File: src/rtl/cache_fill_unit_pkg.sv
// rtl/cache_fill_unit_pkg.sv - cache and LC-3b types shared by the L1 miss-handling logic
package cache_fill_unit_pkg;

   typedef logic [15:0]  lc3b_word;
   typedef logic [8:0]   cache_tag;
   typedef logic [2:0]   cache_way;
   typedef logic [2:0]   cache_index;
   typedef logic [127:0] cache_line;

   typedef enum logic [1:0] {
      IDLE      = 2'd0,
      WRITEBACK = 2'd1,
      FETCH     = 2'd2,
      INSTALL   = 2'd3
   } fill_state_t;

   // Same encoding the LRU tracker uses for its hit vector.
   function automatic logic [7:0] way_onehot(input cache_way way);
      logic [7:0] oh;
      oh      = '0;
      oh[way] = 1'b1;
      return oh;
   endfunction

endpackage

File: src/rtl/cache_fill_unit.sv
// rtl/cache_fill_unit.sv - L1 miss engine: victim writeback, line fetch, install and LRU touch
module cache_fill_unit
   import cache_fill_unit_pkg::*;
(
   input  logic        clk_i,
   input  logic        rst_ni,
   input  logic        miss_req_i,
   input  lc3b_word    miss_addr_i,
   input  cache_way    victim_way_i,
   input  logic        victim_valid_i,
   input  logic        victim_dirty_i,
   input  cache_tag    victim_tag_i,
   input  cache_line   victim_data_i,
   output logic        pmem_read_o,
   output logic        pmem_write_o,
   output lc3b_word    pmem_address_o,
   output cache_line   pmem_wdata_o,
   input  cache_line   pmem_rdata_i,
   input  logic        pmem_resp_i,
   output logic [7:0]  fill_we_o,
   output cache_index  fill_index_o,
   output cache_tag    fill_tag_o,
   output cache_line   fill_data_o,
   output logic [7:0]  lru_touch_o,
   output logic        fill_done_o,
   output logic        busy_o
);

   fill_state_t state_q, state_d;
   lc3b_word    addr_q;
   cache_way    way_q;
   cache_tag    vtag_q;
   cache_line   vdata_q;
   cache_line   line_q;

   logic accept;
   assign accept = (state_q == IDLE) && miss_req_i;

   always_ff @(posedge clk_i or negedge rst_ni) begin
      if (!rst_ni) begin
         state_q <= IDLE;
         addr_q  <= '0;
         way_q   <= '0;
         vtag_q  <= '0;
         vdata_q <= '0;
         line_q  <= '0;
      end else begin
         state_q <= state_d;
         if (accept) begin
            // Offset bits are dropped here so the fetch address is already line aligned.
            addr_q  <= miss_addr_i & 16'hFFF0;
            way_q   <= victim_way_i;
            vtag_q  <= victim_tag_i;
            vdata_q <= victim_data_i;
         end
         if (state_q == FETCH && pmem_resp_i) begin
            line_q <= pmem_rdata_i;
         end
      end
   end

   always_comb begin
      state_d        = state_q;
      pmem_read_o    = 1'b0;
      pmem_write_o   = 1'b0;
      pmem_address_o = '0;
      pmem_wdata_o   = '0;
      fill_we_o      = '0;
      lru_touch_o    = '0;
      fill_done_o    = 1'b0;
      unique case (state_q)
         IDLE: begin
            if (miss_req_i) begin
               state_d = (victim_valid_i && victim_dirty_i) ? WRITEBACK : FETCH;
            end
         end
         WRITEBACK: begin
            pmem_write_o   = 1'b1;
            pmem_address_o = {vtag_q, addr_q[6:4], 4'h0};
            pmem_wdata_o   = vdata_q;
            if (pmem_resp_i) state_d = FETCH;
         end
         FETCH: begin
            pmem_read_o    = 1'b1;
            pmem_address_o = addr_q;
            if (pmem_resp_i) state_d = INSTALL;
         end
         INSTALL: begin
            fill_we_o   = way_onehot(way_q);
            lru_touch_o = way_onehot(way_q);
            fill_done_o = 1'b1;
            state_d     = IDLE;
         end
         default: state_d = IDLE;
      endcase
   end

   assign fill_index_o = addr_q[6:4];
   assign fill_tag_o   = addr_q[15:7];
   assign fill_data_o  = line_q;
   assign busy_o       = (state_q != IDLE);

endmodule
File: config.mk
export PLATFORM = asap7
export DESIGN_NAME = cache_fill_unit
export DESIGN_NICKNAME = d
export VERILOG_FILES = /design/src/rtl/cache_fill_unit_pkg.sv /design/src/rtl/cache_fill_unit.sv
export SDC_FILE = /design/constraint.sdc
export NUM_CORES = 1
export LEC_CHECK = 0
export BUFFER_PORTS_ARGS = -buffer_cell BUFx2_ASAP7_75t_R
export CORE_ASPECT_RATIO = 0.7
export CORE_MARGIN = 2
export CORE_UTILIZATION = 39
export CORNER = TC
export CTS_CLUSTER_DIAMETER = 40
export DETAILED_ROUTE_END_ITERATION = 8
export PLACE_DENSITY = 0.66
export SLEW_MARGIN = 20
export SYNTH_ARGS = -nofsm -noshare
export SYNTH_HDL_FRONTEND = slang
export SYNTH_SLANG_ARGS = --single-unit
File: constraint.sdc
# times in ps, capacitances in fF
create_clock -name clk_i -period 430 [get_ports clk_i]
set_input_delay 21.5 -clock clk_i [delete_from_list [all_inputs] [get_ports clk_i]]
set_output_delay 21.5 -clock clk_i [all_outputs]
set_load 0.5 [all_outputs]
File: asap7_excerpts/config.mk
# Excerpt of asap7/config.mk
# A value set with ?= is a default, which the design's own settings replace.
export DONT_USE_CELLS          = *x1p*_ASAP7* *xp*_ASAP7*
export DONT_USE_CELLS          += SDF* ICG*
export IO_PLACER_H             ?= M4
export IO_PLACER_V             ?= M5
export PLACE_DENSITY ?= 0.60
export MIN_ROUTING_LAYER       ?= M2
export MIN_CLK_ROUTING_LAYER   ?= M4
export MAX_ROUTING_LAYER       ?= M7
File: asap7_excerpts/tech.lef
# Excerpt of asap7/lef/asap7_tech_1x_201209.lef
LAYER M2
  TYPE ROUTING ;
  DIRECTION HORIZONTAL ;
  WIDTH 0.018 ;
  PITCH 0.045 0.036 ;
END M2
LAYER M3
  TYPE ROUTING ;
  DIRECTION VERTICAL ;
  PITCH 0.036 ;
  WIDTH 0.018 ;
END M3
LAYER M4
  TYPE ROUTING ;
  DIRECTION HORIZONTAL ;
  PITCH 0.048 ;
  WIDTH 0.024 ;
END M4
LAYER M5
  TYPE ROUTING ;
  DIRECTION VERTICAL ;
  PITCH 0.048 ;
  WIDTH 0.024 ;
END M5
LAYER M6
  TYPE ROUTING ;
  DIRECTION HORIZONTAL ;
  PITCH 0.064 ;
  WIDTH 0.032 ;
END M6
LAYER M7
  TYPE ROUTING ;
  DIRECTION VERTICAL ;
  PITCH 0.064 ;
  WIDTH 0.032 ;
  TYPE ROUTING ;
  DIRECTION VERTICAL ;
END M7
# Excerpt of asap7/lef/asap7sc7p5t_28_R_1x_220121a.lef
SITE asap7sc7p5t
  CLASS CORE ;
  SIZE 0.054 BY 0.270 ;
END asap7sc7p5t
File: asap7_excerpts/setRC.tcl
# Excerpt of asap7/setRC.tcl
# kohm/um and fF/um, for estimates until the routed wires are extracted.
set_layer_rc -layer M2 -resistance 4.62311E-02 -capacitance 1.84542E-01
set_layer_rc -layer M3 -resistance 3.63251E-02 -capacitance 1.53955E-01
set_layer_rc -layer M4 -resistance 2.03083E-02 -capacitance 1.89434E-01
set_layer_rc -layer M5 -resistance 1.93005E-02 -capacitance 1.71593E-01
set_layer_rc -layer M6 -resistance 1.18619E-02 -capacitance 1.76146E-01
set_layer_rc -layer M7 -resistance 1.25311E-02 -capacitance 1.47030E-01
set_wire_rc -signal -resistance 3.23151E-02 -capacitance 1.73323E-01
set_wire_rc -clock -resistance 5.13971E-02 -capacitance 1.44549E-01
File: asap7_excerpts/cells.lib
/* An excerpt, not the whole library; the values are those that the flow read. Cells: for some kinds
   of gate, the type with the most instances after synthesis (run 1). Some cells of the worst setup
   path after layout (run 1) are included. Some of that path's arcs have their delay table, with
   only the index points near the path's slews and loads. Further tables are examples, with their
   first few index points only. All files have the units and conditions of the first. Other cells,
   attributes and tables are omitted. */
/* asap7/lib/NLDM/asap7sc7p5t_AO_RVT_TT_nldm_211120.lib.gz */
library (asap7sc7p5t_AO_RVT_TT_nldm_211120) {
  delay_model : table_lookup;
  capacitive_load_unit (1,ff);
  leakage_power_unit : "1pW";
  time_unit : "1ps";
  voltage_unit : "1V";
  nom_temperature : 25;
  nom_voltage : 0.7;
  operating_conditions (PVT_0P7V_25C) {
    process : 1;
    temperature : 25;
    voltage : 0.7;
  }
  cell (AO21x1_ASAP7_75t_R) {
    area : 0.08748;
    leakage_power () {
      value : 121.333;
    }
    pin (Y) {
      direction : output;
      function : "(A1 * A2) + (B)";
    }
    pin (A1) {
      direction : input;
      capacitance : 0.556025;
    }
    pin (A2) {
      direction : input;
      capacitance : 0.57002;
    }
    pin (B) {
      direction : input;
      capacitance : 0.570737;
    }
  }
}
/* asap7/lib/NLDM/asap7sc7p5t_INVBUF_RVT_TT_nldm_220122.lib.gz */
library (asap7sc7p5t_INVBUF_RVT_TT_nldm_211120) {
  lu_table_template (delay_template_7x7_x1) {
    variable_1 : input_net_transition;
    variable_2 : total_output_net_capacitance;
  }
  cell (BUFx2_ASAP7_75t_R) {
    area : 0.0729;
    pin (Y) {
      direction : output;
      function : "A";
      timing () {
        related_pin : "A";
        timing_sense : positive_unate;
        timing_type : combinational;
        cell_fall (delay_template_7x7_x1) {
          index_1 ("20, 40");
          index_2 ("1.44, 2.88, 5.76");
          values ( \
            "23.8343, 26.8191, 32.0155", \
            "30.2713, 33.4216, 38.7057" \
          );
        }
      }
    }
    pin (A) {
      direction : input;
      capacitance : 0.534279;
    }
  }
  cell (BUFx3_ASAP7_75t_R) {
    area : 0.08748;
    pin (Y) {
      direction : output;
      function : "A";
      timing () {
        related_pin : "A";
        timing_sense : positive_unate;
        timing_type : combinational;
        cell_fall (delay_template_7x7_x1) {
          index_1 ("40, 80");
          index_2 ("2.88, 5.76");
          values ( \
            "30.5576, 34.4179", \
            "39.3076, 43.3931" \
          );
        }
      }
    }
    pin (A) {
      direction : input;
      capacitance : 0.62959;
    }
  }
  cell (BUFx6f_ASAP7_75t_R) {
    area : 0.1458;
    pin (Y) {
      direction : output;
      function : "A";
      timing () {
        related_pin : "A";
        timing_sense : positive_unate;
        timing_type : combinational;
        cell_rise (delay_template_7x7_x1) {
          index_1 ("20, 40, 80");
          index_2 ("46.08, 92.16, 184.32");
          values ( \
            "49.7557, 80.5637, 142.182", \
            "54.9336, 85.8037, 147.427", \
            "61.9693, 92.7839, 154.335" \
          );
        }
      }
    }
    pin (A) {
      direction : input;
      capacitance : 1.20287;
    }
  }
  cell (INVx1_ASAP7_75t_R) {
    area : 0.04374;
    leakage_power () {
      value : 51.1588;
    }
    pin (Y) {
      direction : output;
      function : "!A";
    }
    pin (A) {
      direction : input;
      capacitance : 0.619928;
    }
  }
}
/* asap7/lib/NLDM/asap7sc7p5t_SEQ_RVT_TT_nldm_220123.lib */
library (asap7sc7p5t_SEQ_RVT_TT_nldm_220123) {
  lu_table_template (delay_template_7x7) {
    variable_1 : input_net_transition;
    variable_2 : total_output_net_capacitance;
  }
  power_lut_template (passive_power_template_7x1) {
    variable_1 : input_transition_time;
  }
  cell (DFFASRHQNx1_ASAP7_75t_R) {
    area : 0.37908;
    leakage_power () {
      value : 288.555;
    }
    pin (QN) {
      direction : output;
      function : "IQN";
      timing () {
        related_pin : "CLK";
        timing_sense : non_unate;
        timing_type : rising_edge;
        cell_fall (delay_template_7x7) {
          index_1 ("5, 10, 20");
          index_2 ("2.88, 5.76, 11.52, 23.04");
          values ( \
            "67.2161, 80.6453, 102.26, 141.037", \
            "68.9454, 82.3745, 103.994, 142.767", \
            "72.3062, 85.7377, 107.359, 146.133" \
          );
        }
      }
    }
    pin (CLK) {
      direction : input;
      capacitance : 0.462899;
      internal_power () {
        when : "(!D * !RESETN * !SETN * !QN)";
        rise_power (passive_power_template_7x1) {
          index_1 ("5, 10, 20");
          values ( \
            "0.267014, 0.264108, 0.259228" \
          );
        }
      }
    }
    pin (D) {
      direction : input;
      capacitance : 0.561679;
    }
    pin (RESETN) {
      direction : input;
      capacitance : 0.73979;
    }
    pin (SETN) {
      direction : input;
      capacitance : 1.07945;
    }
    ff (IQN,IQNN) {
      clear : "!SETN";
      clocked_on : "CLK";
      next_state : "!D";
      preset : "!RESETN";
    }
  }
}
/* asap7/lib/NLDM/asap7sc7p5t_SIMPLE_RVT_TT_nldm_211120.lib.gz */
library (asap7sc7p5t_SIMPLE_RVT_TT_nldm_211120) {
  lu_table_template (delay_template_7x7_x1) {
    variable_1 : input_net_transition;
    variable_2 : total_output_net_capacitance;
  }
  cell (AND4x1_ASAP7_75t_R) {
    area : 0.10206;
    leakage_power () {
      value : 92.1278;
    }
    pin (Y) {
      direction : output;
      function : "(A * B * C * D)";
    }
    pin (A) {
      direction : input;
      capacitance : 0.59462;
    }
    pin (B) {
      direction : input;
      capacitance : 0.552521;
    }
    pin (C) {
      direction : input;
      capacitance : 0.549304;
    }
    pin (D) {
      direction : input;
      capacitance : 0.567779;
    }
  }
  cell (NAND2x2_ASAP7_75t_R) {
    area : 0.1458;
    pin (Y) {
      direction : output;
      function : "(!A) + (!B)";
      timing () {
        related_pin : "A";
        timing_sense : negative_unate;
        timing_type : combinational;
        cell_rise (delay_template_7x7_x1) {
          index_1 ("5, 10, 20, 40");
          index_2 ("2.88, 5.76");
          values ( \
            "13.3441, 19.0595", \
            "14.9962, 20.89", \
            "18.69, 24.5359", \
            "25.2834, 32.0861" \
          );
        }
      }
    }
    pin (A) {
      direction : input;
      capacitance : 1.92205;
    }
    pin (B) {
      direction : input;
      capacitance : 2.03952;
    }
  }
  cell (NOR2x1_ASAP7_75t_R) {
    area : 0.08748;
    leakage_power () {
      value : 82.0628;
    }
    pin (Y) {
      direction : output;
      function : "(!A * !B)";
      timing () {
        related_pin : "B";
        timing_sense : negative_unate;
        timing_type : combinational;
        cell_fall (delay_template_7x7_x1) {
          index_1 ("160, 320");
          index_2 ("0.72, 1.44");
          values ( \
            "26.9752, 34.8514", \
            "36.3657, 47.0843" \
          );
        }
      }
    }
    pin (A) {
      direction : input;
      capacitance : 1.00136;
    }
    pin (B) {
      direction : input;
      capacitance : 1.01718;
    }
  }
}
Cells and area after synthesis (run 1), for the excerpt's cell types --
Cells by type:
- NOR2x1 | number 283, area 24.757 um^2
- DFFASRHQNx1 | number 282, area 106.901 um^2
- AO21x1 | number 276, area 24.144 um^2
- INVx1 | number 148, area 6.474 um^2
- AND4x1 | number 131, area 13.370 um^2
- BUFx2 | number 60, area 4.374 um^2
- BUFx3 | number 40, area 3.499 um^2
- BUFx6f | number 4, area 0.583 um^2
- NAND2x2 | number 1, area 0.146 um^2
- other types (16) | number 53, area 7.480 um^2
- total | number 1278, area 191.727 um^2

Cell delays on the worst setup path of the routed design (run 1) --
With extracted wires. A load is pins plus wire; the timer also models wire resistance, so a delay can differ from the table's value at that load.
Start of the path: path type register -> output, clock arrival at the launching flip-flop 83.8 ps
Arc by arc:
- DFFASRHQNx1 | timing arc CLK to QN, edge in and out rise to fall, wire delay to the input 0.0 ps, input transition 16.8 ps, fanout 8, load capacitance 7.58 fF, cell delay 91.1 ps, output arrival 175.0 ps
- BUFx3 | timing arc A to Y, edge in and out fall to fall, wire delay to the input 0.5 ps, input transition 70.8 ps, fanout 4, load capacitance 4.31 fF, cell delay 39.1 ps, output arrival 214.5 ps
- NAND2x2 | timing arc A to Y, edge in and out fall to rise, wire delay to the input 0.5 ps, input transition 17.1 ps, fanout 3, load capacitance 4.75 fF, cell delay 21.1 ps, output arrival 236.2 ps
- BUFx6f | timing arc A to Y, edge in and out rise to rise, wire delay to the input 0.8 ps, input transition 31.6 ps, fanout 55, load capacitance 65.53 fF, cell delay 41.6 ps, output arrival 278.6 ps
- NOR2x1 | timing arc B to Y, edge in and out rise to fall, wire delay to the input 44.7 ps, input transition 171.4 ps, fanout 1, load capacitance 1.00 fF, cell delay 30.8 ps, output arrival 354.1 ps
- BUFx2 | timing arc A to Y, edge in and out fall to fall, wire delay to the input 0.1 ps, input transition 35.0 ps, fanout 1, load capacitance 1.39 fF, cell delay 28.5 ps, output arrival 382.7 ps
End of the path: arrival time 383.0 ps, required time 408.5 ps, slack 25.5 ps

==> flow_summary.html, run 1 <==
<table>
<tr><th>Metric</th><th>Value</th></tr>
<tr><th colspan="2">Place</th></tr>
<tr><td>Post-placement cell area</td><td>243 µm²</td></tr>
<tr><td>Final Wtd Congestion</td><td>0.576</td></tr>
<tr><td>IO buf count</td><td>585</td></tr>
<tr><td>Estimated wirelength of the detail-placed design</td><td>about 4.6 mm</td></tr>
<tr><td>Post-Place Setup Slack</td><td>108 ps</td></tr>
<tr><th colspan="2">Timing</th></tr>
<tr><td>Max-slew headroom</td><td>0.122</td></tr>
<tr><td>Fin crit period</td><td>404 ps</td></tr>
<tr><td>Setup WS post-layout</td><td>25.5 ps</td></tr>
<tr><td>Final count of negative-setup-slack endpoints</td><td>0</td></tr>
<tr><td>Setup_tns</td><td>0 ps</td></tr>
<tr><td>Pin slew with the least headroom to its limit</td><td>281 ps</td></tr>
<tr><td>Unrepaired setup endpoints after global routing</td><td>no</td></tr>
<tr><td>Final worst hold slack</td><td>roughly 3.3 ps</td></tr>
<tr><td>Fin. max-slew vios</td><td>0</td></tr>
<tr><td>Clock skew after layout</td><td>roughly 6.1 ps</td></tr>
<tr><td>Share of the cycle needed by the critical path after routing</td><td>0.941</td></tr>
<tr><td>Final hold violation count</td><td>0</td></tr>
<tr><td>Max Freq</td><td>2.47 GHz</td></tr>
<tr><th colspan="2">Die</th></tr>
<tr><td>I/O Pins</td><td>between 500 and 600</td></tr>
<tr><td>Rows</td><td>slightly below 70</td></tr>
<tr><td>Overall die height</td><td>roughly 23 µm</td></tr>
<tr><td>Area of the core</td><td>485 µm²</td></tr>
<tr><td>Width of the die</td><td>30.5 µm</td></tr>
<tr><td>Die Footprint</td><td>688 µm²</td></tr>
<tr><td>Initial standard-cell utilization of the core</td><td>0.395</td></tr>
<tr><th colspan="2">Clock network</th></tr>
<tr><td>Number of clock sinks seen by CTS</td><td>282</td></tr>
<tr><td>Max Buffers Root-to-Sink</td><td>3</td></tr>
<tr><td>CTS tree</td><td>built</td></tr>
<tr><td>Post-CTS sizing</td><td>0</td></tr>
<tr><td>CTS clk-pin slew, worst paths</td><td>roughly 19 ps</td></tr>
<tr><td>Hold buffers post-CTS</td><td>453</td></tr>
<tr><td>H-tree depth reported by CTS</td><td>1</td></tr>
<tr><td>Buffer count from post-CTS setup fixing</td><td>0</td></tr>
<tr><td>Later-pin clock latency in the skew report</td><td>around 84 ps</td></tr>
<tr><td>Root Driver</td><td>BUFx8_ASAP7_75t_R</td></tr>
<tr><td>Number of buffers created by CTS</td><td>16</td></tr>
<tr><th colspan="2">Routing</th></tr>
<tr><td>Routed wire length</td><td>approximately 7 mm</td></tr>
<tr><td>Via count</td><td>roughly 19000</td></tr>
<tr><td>DRT antenna net count</td><td>0</td></tr>
<tr><td>Routed len/inst</td><td>2.24 µm</td></tr>
<tr><td>Number of iterations in the first detailed-routing pass</td><td>4</td></tr>
<tr><td>Number of remaining DRC errors</td><td>0</td></tr>
<tr><td>DRT iter0 DRCs</td><td>roughly 550</td></tr>
<tr><td>Via density per instance</td><td>between 6 and 7</td></tr>
<tr><th colspan="2">Run</th></tr>
<tr><td>Max-capacitance violation count</td><td>0</td></tr>
<tr><th colspan="2">Setup path</th></tr>
<tr><td>Worst-path cell with the longest stage delay</td><td>DFFASRHQNx1_ASAP7_75t_R</td></tr>
<tr><td>Sort of element at the start of the critical path</td><td>flip-flop</td></tr>
<tr><td>Cells traversed along the worst timing path</td><td>BUFx3, NAND2x2, BUFx6f, NOR2x1, BUFx2</td></tr>
<tr><td>CP Capture Type</td><td>output port</td></tr>
<tr><td>Total stage count of the critical path</td><td>5</td></tr>
<tr><td>Top Family by Delay on Critical Path</td><td>buffers and inverters</td></tr>
<tr><td>Worst Path Required</td><td>409 ps</td></tr>
<tr><td>Number of cell instances on the worst register-to-register path</td><td>5</td></tr>
<tr><td>Worst-path fanout max</td><td>55</td></tr>
<tr><td>CP Data Arrival Time</td><td>around 380 ps</td></tr>
<tr><td>Buffers and inverters on the worst path</td><td>3</td></tr>
<tr><td>Longest individual stage delay on the worst path</td><td>91 ps</td></tr>
<tr><td>Setup Crit Path Kind</td><td>flip-flop to output port</td></tr>
<tr><th colspan="2">Yosys</th></tr>
<tr><td>Most common library cells after synthesis</td><td>NOR2x1_ASAP7_75t_R (283), DFFASRHQNx1_ASAP7_75t_R (282), AO21x1_ASAP7_75t_R (276), INVx1_ASAP7_75t_R (148), AND4x1_ASAP7_75t_R (131)</td></tr>
<tr><td>Number of synthesis warnings</td><td>1</td></tr>
<tr><td>Portion of the post-synthesis area used by sequential elements</td><td>0.558</td></tr>
<tr><td>Most frequently used flop master after synthesis</td><td>DFFASRHQNx1_ASAP7_75t_R</td></tr>
<tr><td>Synthesized area per cell</td><td>between 0.15 and 0.2 µm²</td></tr>
<tr><td>Cell Area, Synth</td><td>192 µm²</td></tr>
<tr><td>Gate count after technology mapping</td><td>1278</td></tr>
<tr><td>Unique masters post-synth</td><td>25</td></tr>
<tr><td>Share of flip-flops with an asynchronous set or reset</td><td>1.00</td></tr>
<tr><td>Most used standard cell by instance count after synthesis</td><td>NOR2x1_ASAP7_75t_R</td></tr>
<tr><td>Fraction of post-synthesis cell area in the top cell type by area</td><td>0.558</td></tr>
<tr><td>Cell accounting for the most synthesized area</td><td>DFFASRHQNx1_ASAP7_75t_R</td></tr>
<tr><td>Cell types with the largest area share after synthesis</td><td>DFFASRHQNx1_ASAP7_75t_R (56%), NOR2x1_ASAP7_75t_R (13%), AO21x1_ASAP7_75t_R (13%), AND4x1_ASAP7_75t_R (7.0%), INVx1_ASAP7_75t_R (3.4%)</td></tr>
<tr><td>Post-synthesis sequential element count</td><td>282</td></tr>
<tr><th colspan="2">Layout</th></tr>
<tr><td>FILL cells</td><td>about 2300</td></tr>
<tr><td>Final Net Count</td><td>3146</td></tr>
<tr><td>Post-synthesis to final-layout area growth</td><td>60.3%</td></tr>
<tr><td>Antenna diode instance count</td><td>0</td></tr>
<tr><td>Post-route standard cell area excluding fillers</td><td>307 µm²</td></tr>
<tr><td>Share of cells above drive strength 1</td><td>0.501</td></tr>
<tr><th colspan="2">Power</th></tr>
<tr><td>Maximum resistive drop on vdd</td><td>between 6 and 7 mV</td></tr>
<tr><td>Leak</td><td>0.222 µW</td></tr>
<tr><td>Power density cells</td><td>13500 nW/µm²</td></tr>
<tr><td>Overall power of the completed layout</td><td>4150 µW</td></tr>
<tr><th colspan="2">Worst hold path</th></tr>
<tr><td>Hold depth</td><td>5</td></tr>
<tr><td>Worst hold path class</td><td>input port to flip-flop</td></tr>
<tr><th colspan="2">Global route</th></tr>
<tr><td>Maximum number of pins on one net before global-route repair</td><td>149</td></tr>
<tr><td>Global-route wire length before repair</td><td>9.43 mm</td></tr>
<tr><td>Global-route usage over all layers</td><td>0.107</td></tr>
<tr><td>Number of global-route vias before repair</td><td>16300</td></tr>
<tr><td>Grt ovf</td><td>0</td></tr>
<tr><th colspan="2">Status</th></tr>
<tr><td>Status</td><td>completed</td></tr>
</table>
[path summary, 6_finish.rpt]
| kind | slack, ps | startpoint | end |
|---|---|---|---|
| max in group asynchronous | 203 | rst_ni | fill_data_o[43] |
| max | 26 | state_q[1] | pmem_wdata_o[66] |
| min | 3 | pmem_rdata_i[70] | fill_data_o[70] |
| min in group asynchronous | 5 | rst_ni | fill_data_o[76] |
| max reg2reg | 56 | state_q[1] | vdata_q[43] |
| min reg2reg | 69 | fill_data_o[70] | fill_data_o[70] |
[metal layers]
metal	vias to the layer above	routed length [µm]	GRT usage
M4	508	776	0.0501
M6	0	0	0
M5	2	669	0.0640
M2	9910	1980	0.199
M3	1556	3380	0.216
M7	-	0	0
M1	7023	-	-
[tightest hold or removal path, delay by kind of cell]
kind                   cells  cell delay, ps
and+or+nand+nor            1              16
AOI/OAI and AO/OA          1              18
buffers and inverters      3              50
[report_power, final]
| group | internal, µW | switching (µW) |
|---|---|---|
| logic | 1080 | 948 |
| registers | 1300 | 255 |
| clock network | 293 | 273 |
[cells in the final DEF, fill, tap and decap left out, drive strengths merged]
cell type,instances
AND2,1
AND3,3
AND4,131
AND5,2
AO21,282
AOI21,4
BUF,1423
DFFASRHQN,282
INV,152
NAND2,3
NOR2,283
OA21,2
OAI22,9
OR3,1
OR5,2
TIEHI,282
TIELO,4
[flip-flops by register name, indices dropped and copies added, names as in the netlist]
| register | count |
|---|---|
| fill_data_o | 128 |
| vdata_q | 128 |
| addr_q | 12 |
| vtag_q | 9 |
| way_q | 3 |
| state_q | 2 |
[logic make-up after synthesis]
logic type,after synthesis,share of synthesized area
compound gates,297,0.139
other cells,2,0.000456
simple gates,426,0.205
buf+inv,271,0.0973
flops,282,0.558
[through the flow]
stage,instances,util
6_report,3037,0.634
2_1_floorplan,1562,-
5_1_grt,3037,0.634
3_3_place_gp,2223,0.501
3_5_place_dp,2223,0.501
4_1_cts,2704,0.582
[layout make-up]
cell class / instances / area (µm²) / area share
clock buffers: 26 / 6.11 / 0.0199
multi-input cells: 723 / 66.1 / 0.215
clock inverters: 2 / 0.146 / 0.000474
repair buffers: 1397 / 104 / 0.338
inverters: 150 / 6.60 / 0.0215
well taps: 171 / 4.99 / 0.0162
tie cells: 286 / 12.5 / 0.0407
flip-flops and latches: 282 / 107 / 0.348
Note: power is estimated with default switching activity, not from simulation.
==> inputs of run 2 (changes only) <==
CELL_PAD_IN_SITES_DETAIL_PLACEMENT = 1   (was not set)
CELL_PAD_IN_SITES_GLOBAL_PLACEMENT = 1   (was not set)
PLACE_DENSITY = 0.81   (was 0.66)
==> flow_summary.html, run 2 (synthesis results as in run 1) <==
<table>
<tr><th>Metric</th><th>Value</th></tr>
<tr><th colspan="2">Timing</th></tr>
<tr><td>Max-slew headroom</td><td>0.229</td></tr>
<tr><td>Fin crit period</td><td>about 410 ps</td></tr>
<tr><td>Share of the cycle needed by the critical path after routing</td><td>0.949</td></tr>
<tr><td>Max Freq</td><td>2.45 GHz</td></tr>
<tr><td>Pin slew with the least headroom to its limit</td><td>between 200 and 250 ps</td></tr>
<tr><td>Final hold violation count</td><td>0</td></tr>
<tr><td>Unrepaired setup endpoints after global routing</td><td>no</td></tr>
<tr><td>Setup_tns</td><td>0 ps</td></tr>
<tr><td>Clock skew after layout</td><td>6.57 ps</td></tr>
<tr><td>Fin. max-slew vios</td><td>0</td></tr>
<tr><td>Final count of negative-setup-slack endpoints</td><td>0</td></tr>
<tr><th colspan="2">Layout</th></tr>
<tr><td>Storage element area</td><td>approximately 110 µm²</td></tr>
<tr><td>Multi-input logic area</td><td>66.1 µm²</td></tr>
<tr><td>Antenna diode instance count</td><td>0</td></tr>
<tr><td>FILL cells</td><td>3901</td></tr>
<tr><td>Most frequent cells in the layout</td><td>BUFx2_ASAP7_75t_R (1310), NOR2x1_ASAP7_75t_R (283), DFFASRHQNx1_ASAP7_75t_R (282), TIEHIx1_ASAP7_75t_R (282), AO21x1_ASAP7_75t_R (276)</td></tr>
<tr><td>Share of cells above drive strength 1</td><td>0.492</td></tr>
<tr><td>Post-synthesis to final-layout area growth</td><td>58.4%</td></tr>
<tr><td>Final Net Count</td><td>3089</td></tr>
<tr><td>Commonest non-fill, non-tap cell in the layout</td><td>BUFx2_ASAP7_75t_R</td></tr>
<tr><td>Final standard cell utilization of the core</td><td>0.626</td></tr>
<tr><th colspan="2">Status</th></tr>
<tr><td>Status</td><td>completed</td></tr>
<tr><th colspan="2">Die</th></tr>
<tr><td>I/O Pins</td><td>594</td></tr>
<tr><td>Area of the core</td><td>485 µm²</td></tr>
<tr><td>Die Footprint</td><td>approximately 700 µm²</td></tr>
<tr><td>Overall die height</td><td>22.6 µm</td></tr>
<tr><td>Rows</td><td>~70</td></tr>
<tr><td>Width of the die</td><td>30.5 µm</td></tr>
<tr><td>Initial standard-cell utilization of the core</td><td>0.395</td></tr>
<tr><th colspan="2">Setup path</th></tr>
<tr><td>CP Capture Type</td><td>output port</td></tr>
<tr><td>CP Data Arrival Time</td><td>387 ps</td></tr>
<tr><td>Setup Crit Path Kind</td><td>flip-flop to output port</td></tr>
<tr><td>Worst Path Required</td><td>409 ps</td></tr>
<tr><td>Sort of element at the start of the critical path</td><td>flip-flop</td></tr>
<tr><td>Worst-path fanout max</td><td>30</td></tr>
<tr><th colspan="2">Power</th></tr>
<tr><td>Leak</td><td>0.216 µW</td></tr>
<tr><td>Overall power of the completed layout</td><td>4270 µW</td></tr>
<tr><td>Maximum resistive drop on vdd</td><td>5.68 mV</td></tr>
<tr><td>Power density cells</td><td>14100 nW/µm²</td></tr>
<tr><td>Share of total power in sequential cells</td><td>0.373</td></tr>
<tr><td>Combinational share of power</td><td>0.487</td></tr>
<tr><td>Net Sw Power</td><td>1600 µW</td></tr>
<tr><td>Internal power consumption</td><td>between 2000 and 3000 µW</td></tr>
<tr><td>Fraction of power spent switching nets</td><td>0.374</td></tr>
<tr><td>Share of total power in the clock network</td><td>0.140</td></tr>
<tr><th colspan="2">Place</th></tr>
<tr><td>IO buf count</td><td>585</td></tr>
<tr><td>Final Wtd Congestion</td><td>0.586</td></tr>
<tr><td>Estimated wirelength of the detail-placed design</td><td>roughly 5 mm</td></tr>
<tr><th colspan="2">Global route</th></tr>
<tr><td>Global-route wire length before repair</td><td>11.1 mm</td></tr>
<tr><td>Global-route usage over all layers</td><td>0.130</td></tr>
<tr><td>Number of global-route vias before repair</td><td>roughly 17000</td></tr>
<tr><td>Maximum number of pins on one net before global-route repair</td><td>130</td></tr>
<tr><td>Grt ovf</td><td>0</td></tr>
<tr><th colspan="2">Worst hold path</th></tr>
<tr><td>Worst hold path class</td><td>input port to flip-flop</td></tr>
<tr><th colspan="2">Clock network</th></tr>
<tr><td>Later-pin clock latency in the skew report</td><td>83 ps</td></tr>
<tr><td>H-tree depth reported by CTS</td><td>1</td></tr>
<tr><td>Number of buffers created by CTS</td><td>17</td></tr>
<tr><td>Number of clock sinks seen by CTS</td><td>282</td></tr>
<tr><td>Max Buffers Root-to-Sink</td><td>3</td></tr>
<tr><td>CTS clk-pin slew, worst paths</td><td>21 ps</td></tr>
<tr><td>Root Driver</td><td>BUFx8_ASAP7_75t_R</td></tr>
<tr><td>CTS tree</td><td>built</td></tr>
<tr><th colspan="2">Routing</th></tr>
<tr><td>Number of remaining DRC errors</td><td>0</td></tr>
<tr><td>Number of iterations in the first detailed-routing pass</td><td>4</td></tr>
<tr><td>DRT iter0 DRCs</td><td>around 450</td></tr>
<tr><td>Via count</td><td>19800</td></tr>
<tr><td>DRT antenna net count</td><td>0</td></tr>
<tr><td>Routed wire length</td><td>8.70 mm</td></tr>
<tr><td>Routed len/inst</td><td>2.92 µm</td></tr>
<tr><td>Via density per instance</td><td>roughly 6.6</td></tr>
<tr><th colspan="2">Run</th></tr>
<tr><td>Max-capacitance violation count</td><td>0</td></tr>
</table>
run 2: per-layer routing:
layer	global-route usage	vias up	routed length [µm]
M1	-	6909	-
M2	0.222	10700	2300
M3	0.290	1625	4780
M4	0.0452	553	820
M5	0.0778	0	799
M6	0	0	0
M7	0	-	0
run 2: critical path: stages (launching register included):
cell and delay [ps]:
DFFASRHQNx1_ASAP7_75t_R 107, INVx3_ASAP7_75t_R 63, NAND2x2_ASAP7_75t_R 74, AOI21x1_ASAP7_75t_R 24, BUFx2_ASAP7_75t_R 26
run 2: what timing repair did:
item / 4_1_cts / 5_1_grt
endpoints found under the setup margin: 13 / 102
pin swaps: 0 / 1
hold buffers: 451 / 275
setup buffers: 0 / 5
endpoints found under the hold margin: 376 / 134
run 2: power by group through the flow:
stage | Sequential [µW] | Combinational (µW) | Clock, µW
after global placement | 1570 | 1600 | 0
after global routing | 1610 | 2160 | 619
final | 1590 | 2080 | 599
after floorplan | 1540 | 1190 | 0
after CTS | 1570 | 1930 | 596
after detailed placement | 1580 | 1620 | 0
run 2: path summary, 6_finish.rpt:
path / startpoint / to / slack, ps / cells after the start
max in group asynchronous: rst_ni / fill_data_o[35] / 305 / 6
max: state_q[1] / pmem_address_o[6] / 22 / 4
max reg2reg: state_q[1] / vdata_q[19] / 24 / 6
min: pmem_rdata_i[69] / fill_data_o[69] / 2 / 5
min in group asynchronous: rst_ni / vdata_q[69] / 4 / 5
min reg2reg: fill_data_o[40] / fill_data_o[40] / 70 / 2
run 2: metrics by stage:
stage | cells | hold WS [ps] | area (µm²) | setup WS [ps]
after global routing | 2980 | -2.50 | 304 | 3.65
after CTS | 2699 | -42.5 | 283 | 7.37
final | 2980 | 1.99 | 304 | 21.9
after detailed placement | 2219 | 30.1 | 243 | 76.6
after floorplan | 1562 | 0.337 | 204 | 197
after global placement | 2219 | 30.6 | 243 | 76.3
run 2: area by class of cell:
cell class / count / area share
clock inverters: 4 / 0.00197
inverters: 150 / 0.0217
multi-input cells: 723 / 0.218
clock buffers: 25 / 0.0207
well taps: 171 / 0.0164
tie cells: 286 / 0.0412
repair buffers: 1339 / 0.328
flip-flops and latches: 282 / 0.352
